### src/rtl/fetch_prefetch_queue.sv
`default_nettype none
// ============================================================================
//  Module   : fetch_prefetch_queue
//  Function : Instruction-fetch front end. It issues sequential word fetches
//             over req/ack and buffers {pc, instr} pairs for the core.
//             It also flushes the buffer on branch/jump redirects.
//  Revision : 1.0  initial release
// ============================================================================
module fetch_prefetch_queue #(
    parameter int unsigned DEPTH    = 4,
    parameter logic [31:0] RESET_PC = 32'h0
) (
    input  logic        clk,
    input  logic        rst_n,
    output logic        o_imem_req,
    output logic [31:0] o_imem_addr,
    input  logic        i_imem_ack,
    input  logic [31:0] i_imem_rdata,
    input  logic        i_redirect,
    input  logic [31:0] i_redirect_pc,
    output logic        o_out_valid,
    output logic [31:0] o_out_instr,
    output logic [31:0] o_out_pc,
    input  logic        i_out_ready
);

    localparam int unsigned c_PW = $clog2(DEPTH);
    localparam int unsigned c_CW = c_PW + 1;
    localparam logic [c_CW-1:0] c_DEPTH = c_CW'(DEPTH);

    typedef enum logic [0:0] {
        S_RUN     = 1'b0,
        S_DISCARD = 1'b1
    } state_t;

    state_t            r_state, w_state_n;
    logic              r_req,   w_req_n;
    logic [31:0]       r_addr,  w_addr_n;
    logic [31:0]       r_fpc,   w_fpc_n;
    logic [c_CW-1:0]   r_count, w_count_n;
    logic [c_PW-1:0]   r_rd_ptr, r_wr_ptr;
    logic [31:0]       r_pc_mem    [DEPTH];
    logic [31:0]       r_instr_mem [DEPTH];

    logic              w_push, w_pop;
    logic [31:0]       w_rpc;

    assign w_rpc  = i_redirect_pc & ~32'h3;
    assign w_push = r_req & i_imem_ack & (r_state == S_RUN) & ~i_redirect;
    assign w_pop  = o_out_valid & i_out_ready;
    assign w_count_n = r_count + {{(c_CW-1){1'b0}}, w_push} - {{(c_CW-1){1'b0}}, w_pop};

    always_comb begin
        w_state_n = r_state;
        w_req_n   = r_req;
        w_addr_n  = r_addr;
        w_fpc_n   = r_fpc;
        if (i_redirect) begin
            if (!r_req || i_imem_ack) begin
                w_state_n = S_RUN;
                w_req_n   = 1'b1;
                w_addr_n  = w_rpc;
                w_fpc_n   = w_rpc + 32'd4;
            end else begin
                // The pending fetch cannot be cancelled; wait for it and drop its data.
                w_state_n = S_DISCARD;
                w_fpc_n   = w_rpc;
            end
        end else if (r_state == S_DISCARD) begin
            if (r_req && i_imem_ack) begin
                w_state_n = S_RUN;
                w_req_n   = 1'b1;
                w_addr_n  = r_fpc;
                w_fpc_n   = r_fpc + 32'd4;
            end
        end else if (!(r_req && !i_imem_ack)) begin
            // A new request is issued only when its FIFO slot is already guaranteed.
            if (w_count_n < c_DEPTH) begin
                w_req_n  = 1'b1;
                w_addr_n = r_fpc;
                w_fpc_n  = r_fpc + 32'd4;
            end else begin
                w_req_n  = 1'b0;
            end
        end
    end

    always_ff @(posedge clk or negedge rst_n) begin
        if (!rst_n) begin
            r_state  <= S_RUN;
            r_req    <= 1'b0;
            r_addr   <= RESET_PC;
            r_fpc    <= RESET_PC;
            r_count  <= '0;
            r_rd_ptr <= '0;
            r_wr_ptr <= '0;
        end else begin
            r_state <= w_state_n;
            r_req   <= w_req_n;
            r_addr  <= w_addr_n;
            r_fpc   <= w_fpc_n;
            if (i_redirect) begin
                r_count  <= '0;
                r_rd_ptr <= '0;
                r_wr_ptr <= '0;
            end else begin
                r_count <= w_count_n;
                if (w_push) r_wr_ptr <= r_wr_ptr + c_PW'(1);
                if (w_pop)  r_rd_ptr <= r_rd_ptr + c_PW'(1);
            end
        end
    end

    always_ff @(posedge clk) begin
        if (w_push) begin
            r_pc_mem[r_wr_ptr]    <= r_addr;
            r_instr_mem[r_wr_ptr] <= i_imem_rdata;
        end
    end

    assign o_imem_req  = r_req;
    assign o_imem_addr = r_addr;
    assign o_out_valid = (r_count != '0);
    assign o_out_pc    = r_pc_mem[r_rd_ptr];
    assign o_out_instr = r_instr_mem[r_rd_ptr];

endmodule
`default_nettype wire

### config.mk
export PLATFORM = ihp-sg13g2
export DESIGN_NAME = fetch_prefetch_queue
export DESIGN_NICKNAME = d
export VERILOG_FILES = /design/src/rtl/fetch_prefetch_queue.sv
export SDC_FILE = /design/constraint.sdc
export NUM_CORES = 1
export LEC_CHECK = 0
export BUFFER_PORTS_ARGS = -buffer_cell sg13g2_buf_2
export CAP_MARGIN = 30
export CELL_PAD_IN_SITES_DETAIL_PLACEMENT = 0
export CELL_PAD_IN_SITES_GLOBAL_PLACEMENT = 2
export CORE_MARGIN = 30
export CORE_UTILIZATION = 40
export CTS_BUF_LIST = sg13g2_buf_16
export CTS_CLUSTER_SIZE = 7
export DETAILED_ROUTE_END_ITERATION = 16
export GPL_TIMING_DRIVEN = 0
export PLACE_DENSITY = 0.86
export SLEW_MARGIN = 25
export SYNTH_ARGS = -nofsm -noshare
export SYNTH_HDL_FRONTEND = slang
export SYNTH_SLANG_ARGS = --single-unit
### constraint.sdc
create_clock -name clk -period 4.3 [get_ports clk]
set_input_delay 0.43 -clock clk [delete_from_list [all_inputs] [get_ports clk]]
set_output_delay 0.43 -clock clk [all_outputs]
set_load 0.05 [all_outputs]
==> flow_summary_export.csv, run 1 <==
group,metric,value,unit
outcome,status,"completed",
grt,grt_use_metal3,12.3,%
place,dp_hpwl,48300,um
sta,tightest_slew,0.570,ns
clock_network,ctsResizeCount,0,
setup_path,critPathLaunchType,"flop",
pwr,power.density,297,nW/um2
final_layout,antenna_cells,0,
setup_path,slowest_stage,"buf_1",
routing,vias,10600,
grt,grt_first_pass_wirelength,92200,um
place,place.gp.congestion,0.523,
sta,timing_max_transition_violations_final,0,
grt,grt_pass1_vias,11500,
floorplanning,coreArea,69000,um2
yosys,ys_seq_elements,322,
final_layout,fin_nets,1793,
clock_network,cts_tree,"done",
yosys,synthTopCellsByCount,"322 x dfrbpq_1, 267 x mux2_1, 63 x mux4_1, 57 x a21oi_1, 57 x nor2_1",
final_layout,drive_above_1_share,16.0,%
yosys,ys.flop_type,"dfrbpq_1",
yosys,synth-seq-area-share,56.3,%
routing,wl_metal2,33300,um
clock_network,cts_buffers,55,
routing,vias_per_cell,6.17,
sta,finalHoldViolCount,0,
yosys,synth_cells,1172,
grt,groute.usage.overall,7.62,%
clock_network,htreeDepth,3,
yosys,netlist_area,28000,um2
grt,grt_antenna_before_repair,0,
clock_network,cts_setup_buffers,0,
sta,fin_crit_sh,59.9,%
clock_network,clock-root-buffer,"buf_16",
pwr,finalPower,10.3,mW
routing,drcViolationCount,0,
pwr,p_leak,2390,nW
yosys,syn-mean-instance-area,23.9,um2
yosys,synth_cell_type_count,36,
setup_path,critPathKind,"flop to output pin",
worst_hold_path,hold_path_class,"flop to flop",
routing,finalWirelength,62500,um
run,maxCapViolations,0,
worst_hold_path,hold_path_depth,1,
yosys,ys_top_cells_by_area,"dfrbpq_1 56%, mux2_1 17%, mux4_1 8.6%",
clock_network,clkTransAtPathRegs,0.02,ns
grt,grt_max_degree,9,
sta,rsz0062_at_grt,"no",
grt,metal4_usage,0.163,%
yosys,synth_area_leader_cell,"dfrbpq_1",
routing,wl_metal4,1370,um
routing,drt-pass1-iter-count,4,
setup_path,path_max_fanout,8,
yosys,synth_top_area_share,56.3,%
setup_path,slowest_delay,0.40,ns
setup_path,crit_path_frequent_cell,"buf_1",
floorplanning,tap_cells,0,
grt,top_usage_layer,"Metal2",
sta,whs,0.313,ns
setup_path,worst-path-stages,7,
sta,finalCriticalPeriod,2.57,ns
setup_path,cp.required,3.87,ns
clock_network,clkLatencyLatePin,0.27,ns
floorplanning,floorplan.die.height,325,um
sta,finalSetupViolCount,0,
yosys,yosysWarnings,1,
routing,wl_per_cell,36.3,um
sta,slew_headroom,77.3,%
sta,finalClockSkew,0.00877,ns
sta,fin_setup_tns,0,ns
yosys,synth.most_common_cell,"dfrbpq_1",
grt,overflow,0,
sta,drv_fanout,0,
grt,use_metal2,18.7,%
setup_path,path_buf_inv,6,
place,numPortBuffers,162,
clock_network,hold_buffers,0,
floorplanning,fp.dieW,325,um
setup_path,crit_arrival,2.14,ns
floorplanning,rows,69,
clock_network,clk_path_buf_depth,3,
clock_network,cts.sinks,322,
setup_path,reg2reg_depth,11,
sta,timing.fmax,389,MHz
routing,drt-initial-drc-count,519,
floorplanning,ios,167,
setup_path,end_kind,"output pin",
floorplanning,dieArea,105000,um2
floorplanning,start_util,40.7,%
pwr,peakVddDrop,3.92,mV
routing,antenna_left,0,
routing,metal3WireLength,27800,um
setup_path,cp_top_family,"buffers and inverters",
final_layout,syn2layout_area_growth,23.1,%
setup_path,crit_chain,"buf_1, buf_1, buf_1, buf_1, buf_1, mux4_1, buf_2",
==> layer usage <==
metal / part of all wire, % / up-vias
Metal5: 0.0080 / -
Metal2: 53 / 4984
Metal1: - / 5464
Metal4: 2.2 / 2
Metal3: 44 / 186
==> worst paths after layout <==
path	start	to	slack (ns)
max	r_rd_ptr[0]	o_out_instr[15]	1.73
min	r_instr_mem[2][11]	r_instr_mem[2][11]	0.31
max reg2reg	o_imem_req	r_pc_mem[2][29]	2.21
min reg2reg	r_instr_mem[2][11]	r_instr_mem[2][11]	0.31
max in group asynchronous	rst_n	o_imem_addr[8]	3.11
min in group asynchronous	rst_n	r_fpc[6]	0.53
==> state kept, by name, indices dropped and copies added (netlist names) <==
register	flops
o_imem_req	1
r_state	1
r_wr_ptr	2
o_imem_addr	31
r_count	3
r_instr_mem	128
r_fpc	30
r_rd_ptr	2
r_pc_mem	124
==> worst reg2reg max path: stages, from the launching register on <==
cell and delay [ns]:
dfrbpq_1 0.22, buf_8 0.11, nand2_1 0.09, nor2_2 0.08, buf_1 0.17, inv_1 0.08, nor3_1 0.10, buf_2 0.13
buf_1 0.31, buf_2 0.20, buf_1 0.27, mux2_1 0.22
==> cell families after synthesis <==
group / share of synthesized area (%)
mux: 25.8
flops: 56.3
simple gates: 8.39
compound gates: 4.39
buf+inv: 3.55
xor+xnor: 1.55
other cells: 0.0259
==> per-stage QoR <==
stage	instances	worst slack [ns]	cell area, um2	utilization (%)
2_1_floorplan	1423	2.61	29900	-
3_3_place_gp	1585	2.17	31300	45.4
3_5_place_dp	1667	1.90	31900	46.3
4_1_cts	1724	1.61	34500	50.0
5_1_grt	1724	1.52	34500	50.0
6_report	1724	1.73	34500	50.0
==> final cells by class <==
class                   count  area (um2)
plain buffers              90         855
inverters                  26         142
multi-input cells         733       11300
tie cells                 252        1830
fillers                  3769       34500
repair buffers            244        2060
clock buffers              57        2590
flip-flops and latches    322       15800
==> cells in the final DEF, fill, tap and decap left out, types with 11 or more instances in the layout <==
master    instances
xor2_1           11
dfrbpq_1        322
nor2_1           57
inv_1            26
mux2_1          267
tiehi           252
a21oi_1          57
buf_16           57
nand4_1          13
buf_1           125
buf_2           196
nand3_1          32
a221oi_1         17
xnor2_1          19
mux4_1           63
nor3_1           18
nand2_1          37
nor2b_1          19
and2_1           16
nor4_1           12
o21ai_1          29
==> power breakdown <==
part | switching [mW] | internal [mW] | total, mW
clock | 0.931 | 1.92 | 2.86
sequential | 0.249 | 4.89 | 5.14
combinational | 1.21 | 1.04 | 2.25
total | 2.39 | 7.86 | 10.3
Note: power is estimated with default switching activity, not from simulation.
==> inputs of run 2 (changes only) <==
==> constraint.sdc (replaced) <==
create_clock -name clk -period 2.6 [get_ports clk]
set_input_delay 0.26 -clock clk [delete_from_list [all_inputs] [get_ports clk]]
set_output_delay 0.26 -clock clk [all_outputs]
set_load 0.05 [all_outputs]
==> run 2 against run 1 <==
Critical path depth did not move. Flip-flop and latch count unchanged. Combinational power rose by 66%. Final cell count stayed put. Global-route usage unchanged. First-iteration DRC count shrank 0.19%. Via count about the same. Clock skew about the same. Critical path type unchanged. Largest power group unchanged.
==> flow_summary_export.csv, run 2 (same netlist as run 1, synthesis figures left out) <==
group,metric,value,unit
final_layout,multiInputGateArea,11300,um2
setup_path,cp.required,2.34,ns
setup_path,cp_top_family,"buffers and inverters",
setup_path,critPathKind,"flop to output pin",
clock_network,htreeDepth,3,
floorplanning,fp.dieW,325,um
sta,finalHoldViolCount,0,
sta,rsz0062_at_grt,"no",
grt,groute.usage.overall,7.62,%
sta,timing.fmax,422,MHz
sta,tightest_slew,0.547,ns
routing,drt-pass1-iter-count,4,
clock_network,clk_path_buf_depth,3,
final_layout,seqCellArea,15800,um2
clock_network,cts_tree,"done",
floorplanning,floorplan.die.height,325,um
sta,finalClockSkew,0.00920,ns
setup_path,r2r_slack,0.52,ns
final_layout,fillCellCount,3768,
clock_network,hold_buffers,0,
sta,slew_headroom,78.2,%
routing,wl_per_cell,36.3,um
final_layout,layout_common_cells,"322 x dfrbpq_1, 267 x mux2_1, 252 x tiehi, 198 x buf_2, 123 x buf_1",
floorplanning,dieArea,105000,um2
setup_path,reg2reg_depth,11,
sta,fin_crit_sh,91.2,%
clock_network,cts.sinks,322,
routing,finalWirelength,62600,um
setup_path,crit_chain,"buf_1, buf_1, buf_1, buf_1, buf_1, mux4_1, buf_2",
final_layout,fin_nets,1793,
routing,drt-initial-drc-count,518,
setup_path,r2r-end,"r_pc_mem[1][30]",
sta,fin_setup_tns,0,ns
pwr,p_leak,2390,nW
worst_hold_path,hold_path_class,"input port to flop",
routing,drcViolationCount,0,
setup_path,path_buf_inv,6,
worst_hold_path,min_from,"i_imem_ack",
outcome,status,"completed",
floorplanning,tap_cells,0,
setup_path,crit_arrival,2.11,ns
grt,grt_pass1_vias,11500,
final_layout,syn2layout_area_growth,23.1,%
floorplanning,ios,167,
grt,grt_max_degree,9,
floorplanning,coreArea,69000,um2
pwr,peakVddDrop,6.48,mV
clock_network,clkLatencyLatePin,0.28,ns
final_layout,drive_above_1_share,16.1,%
setup_path,slowest_delay,0.40,ns
run,maxCapViolations,0,
setup_path,crit_path_frequent_cell,"buf_1",
sta,drv_fanout,0,
grt,overflow,0,
sta,timing_max_transition_violations_final,0,
sta,whs,0.181,ns
place,numPortBuffers,162,
sta,finalSetupViolCount,0,
routing,vias,10600,
worst_hold_path,hold_path_depth,2,
clock_network,cts_buffers,55,
final_layout,max_flop_register,"r_instr_mem",
setup_path,path_max_fanout,8,
setup_path,rr_startpoint,"o_imem_req",
final_layout,largest_reg_flops,128,
setup_path,critPathLaunchType,"flop",
sta,finalCriticalPeriod,2.37,ns
clock_network,clkTransAtPathRegs,0.02,ns
final_layout,final_common_cell,"dfrbpq_1",
routing,vias_per_cell,6.17,
grt,grt_antenna_before_repair,0,
setup_path,end_kind,"output pin",
floorplanning,rows,69,
grt,grt_first_pass_wirelength,92200,um
worst_hold_path,min_to,"o_imem_req",
final_layout,antenna_cells,0,
place,dp_hpwl,48300,um
place,place.gp.congestion,0.523,
routing,antenna_left,0,
floorplanning,start_util,40.7,%
setup_path,slowest_stage,"buf_1",
clock_network,cts_setup_buffers,0,
clock_network,clock-root-buffer,"buf_16",
pwr,power.density,491,nW/um2
run 2: through the flow:
stage / area (um2) / power [mW] / worst slack [ns] / util, % / cells
after detailed placement: 31900 / 12.3 / 0.373 / 46.3 / 1667
after global routing: 34500 / 17.5 / 0.0356 / 50.0 / 1724
after CTS: 34500 / 17.1 / 0.0777 / 50.0 / 1724
after global placement: 31300 / 12.2 / 0.640 / 45.4 / 1585
after floorplan: 29900 / 11.2 / 1.08 / - / 1423
final: 34500 / 17.0 / 0.228 / 50.0 / 1724
run 2: cell type report:
| class | count | area share (%) |
|---|---|---|
| inverters | 26 | 0.410 |
| repair buffers | 244 | 5.99 |
| flip-flops and latches | 322 | 45.7 |
| plain buffers | 90 | 2.48 |
| multi-input cells | 733 | 32.6 |
| tie cells | 252 | 5.30 |
| clock buffers | 57 | 7.49 |
run 2: layer usage:
layer   part of all wire, %  GRT usage, %  vias to the layer above  wire, um
Metal1                    -             -                     5460         -
Metal2                   53          18.7                     4990     33300
Metal3                   45          12.3                      179     27900
Metal4                  2.2         0.163                        2      1360
Metal5               0.0080             0                        -         5
run 2: where the power goes:
| group | switching, mW | internal (mW) |
|---|---|---|
| logic | 2.01 | 1.72 |
| clock network | 1.54 | 3.18 |
| registers | 0.413 | 8.09 |
run 2: timing repair:
action	in CTS	in global routing
endpoints found under the setup margin	0	4
hold endpoints to repair	0	0
gates resized for setup	0	2
run 2: how the worst max path moves through the flow:
stage,from,to,cells past startpoint
global route,r_rd_ptr[0],o_out_instr[10],7
global placement,r_rd_ptr[0],o_out_pc[25],5
finish,r_rd_ptr[0],o_out_instr[7],7
floorplan,r_rd_ptr[0],o_out_instr[0],4
CTS,r_rd_ptr[0],o_out_instr[28],7
detailed placement,i_redirect,r_instr_mem[1][23],11
==> inputs of run 3 (changes only) <==
--- a/config.mk
+++ b/config.mk
@@ -9,6 +9,7 @@
 export CAP_MARGIN = 30
 export CELL_PAD_IN_SITES_DETAIL_PLACEMENT = 0
 export CELL_PAD_IN_SITES_GLOBAL_PLACEMENT = 2
+export CORE_ASPECT_RATIO = 1.1
 export CORE_MARGIN = 30
 export CORE_UTILIZATION = 40
 export CTS_BUF_LIST = sg13g2_buf_16
==> run 3 against run 2 <==
Critical endpoint is now o_out_pc[22]. Total power is essentially flat. Clock-buffer cell count unchanged. Flip-flop and latch count stayed put. Via count shrank 0.76%. Clock skew fell by 0.0017 ns. Register-to-register slack worse by 0.05 ns. Largest power group unchanged. Cell area about the same. Global-route usage rose by 0.058 points. Critical path depth unchanged. Combinational power barely moved. Maximum frequency grew 3.2%. Hold slack got worse by 0.025 ns.
==> flow_summary_export.csv, run 3 (same netlist as run 1, synthesis figures left out) <==
group,metric,value,unit
outcome,status,"completed",
setup_path,path_max_fanout,8,
setup_path,cp.required,2.34,ns
sta,worst_slack,0.303,ns
clock_network,cts_buffers,55,
final_layout,fin_nets,1793,
clock_network,clkLatencyLatePin,0.28,ns
routing,antenna_left,0,
final_layout,antenna_cells,0,
routing,finalWirelength,62100,um
final_layout,seqCellArea,15800,um2
sta,slew_headroom,80.3,%
sta,whs,0.156,ns
pwr,clockPowerShare,27.9,%
setup_path,critPathLaunchType,"flop",
sta,drv_fanout,0,
routing,drcViolationCount,0,
routing,vias,10600,
pwr,peakVddDrop,7.38,mV
floorplanning,tap_cells,0,
grt,overflow,0,
sta,timing_max_transition_violations_final,0,
sta,finalHoldViolCount,0,
setup_path,critPathKind,"flop to output pin",
sta,finalSetupViolCount,0,
pwr,p_leak,2430,nW
grt,grt_pass1_vias,11600,
floorplanning,rows,73,
grt,grt_antenna_before_repair,0,
final_layout,layout_common_cells,"322 x dfrbpq_1, 267 x mux2_1, 252 x tiehi, 201 x buf_2, 120 x buf_1",
routing,vias_per_cell,6.12,
clock_network,cts_setup_buffers,0,
floorplanning,coreArea,69500,um2
sta,rsz0062_at_grt,"no",
sta,tightest_slew,0.493,ns
floorplanning,start_util,40.3,%
place,place.gp.congestion,0.532,
pwr,cellInternalPower,13.0,mW
pwr,combPwrFrac,21.9,%
setup_path,end_kind,"output pin",
clock_network,clkTransAtPathRegs,0.02,ns
sta,fin_setup_tns,0,ns
place,dp_hpwl,48000,um
pwr,switching_share,23.3,%
setup_path,crit_arrival,2.04,ns
sta,finalClockSkew,0.00751,ns
grt,groute.usage.overall,7.68,%
floorplanning,floorplan.die.height,338,um
sta,fin_crit_sh,88.4,%
final_layout,drive_above_1_share,16.2,%
place,numPortBuffers,162,
final_layout,final_common_cell,"dfrbpq_1",
worst_hold_path,hold_path_class,"input port to flop",
clock_network,clk_path_buf_depth,3,
clock_network,cts_tree,"done",
routing,drt-pass1-iter-count,4,
sta,timing.fmax,435,MHz
clock_network,htreeDepth,3,
pwr,p_seq_share,50.1,%
floorplanning,ios,167,
place,pre_cts_ws,0.332,ns
grt,grt_max_degree,9,
final_layout,multiInputGateArea,11300,um2
pwr,power.density,491,nW/um2
clock_network,ctsResizeCount,0,
grt,grt_first_pass_wirelength,91900,um
final_layout,fillCellCount,3772,
routing,wl_per_cell,36.0,um
run,maxCapViolations,0,
clock_network,cts.sinks,322,
floorplanning,fp.dieW,312,um
floorplanning,dieArea,106000,um2
pwr,switchingPower,3.96,mW
sta,finalCriticalPeriod,2.30,ns
final_layout,largest_reg_flops,128,
clock_network,hold_buffers,0,
final_layout,syn2layout_area_growth,23.1,%
routing,drt-initial-drc-count,462,
final_layout,max_flop_register,"r_instr_mem",
clock_network,clock-root-buffer,"buf_16",
run 3: cell types whose count changed in the layout (fill, tap and decap cells not counted):
cell and delta:
buf_2 +3, buf_1 -3
run 3: final cells by class:
class	count	area share (%)
flip-flops and latches	322	45.7
multi-input cells	733	32.6
clock buffers	57	7.49
repair buffers	244	6.01
tie cells	252	5.30
plain buffers	90	2.48
inverters	26	0.410
run 3: final timing paths:
path / startpoint / end / slack, ns / depth (start not counted)
min: i_imem_ack / o_imem_req / 0.16 / 2
max reg2reg: o_imem_req / r_pc_mem[0][26] / 0.47 / 11
min reg2reg: r_instr_mem[1][30] / r_instr_mem[1][30] / 0.31 / 1
max in group asynchronous: rst_n / o_imem_addr[18] / 1.45 / 5
max: r_rd_ptr[0] / o_out_pc[22] / 0.30 / 7
min in group asynchronous: rst_n / r_fpc[6] / 0.30 / 2
run 3: routing by layer:
layer | vias to the layer above | wire [um] | track usage [%]
Metal5 | - | 18 | 0
Metal4 | 4 | 1320 | 0.0285
Metal3 | 143 | 28400 | 12.5
Metal2 | 4947 | 32400 | 18.8
Metal1 | 5456 | - | -
run 3: metrics by stage:
stage | utilization [%] | std cells | cell area (um2) | power, mW
floorplan | - | 1423 | 29900 | 11.2
global placement | 45.1 | 1585 | 31300 | 12.2
detailed placement | 45.9 | 1667 | 31900 | 12.3
CTS | 49.6 | 1724 | 34500 | 17.1
global route | 49.6 | 1724 | 34500 | 17.5
finish | 49.6 | 1724 | 34500 | 16.9
run 3: worst max-delay path, cell delays in order (launching register included):
cell and delay [ns]:
dfrbpq_1 0.16, buf_1 0.07, buf_1 0.19, buf_1 0.34, buf_1 0.24, buf_2 0.28, mux4_1 0.32, buf_2 0.16
run 3: power groups by stage:
stage          logic, mW  clock network [mW]  registers (mW)
2_1_floorplan       2.75                   0            8.49
3_3_place_gp        3.69                   0            8.52
3_5_place_dp        3.77                   0            8.55
4_1_cts             3.79                4.78            8.50
5_1_grt             3.96                4.97            8.58
6_report            3.72                4.73            8.50
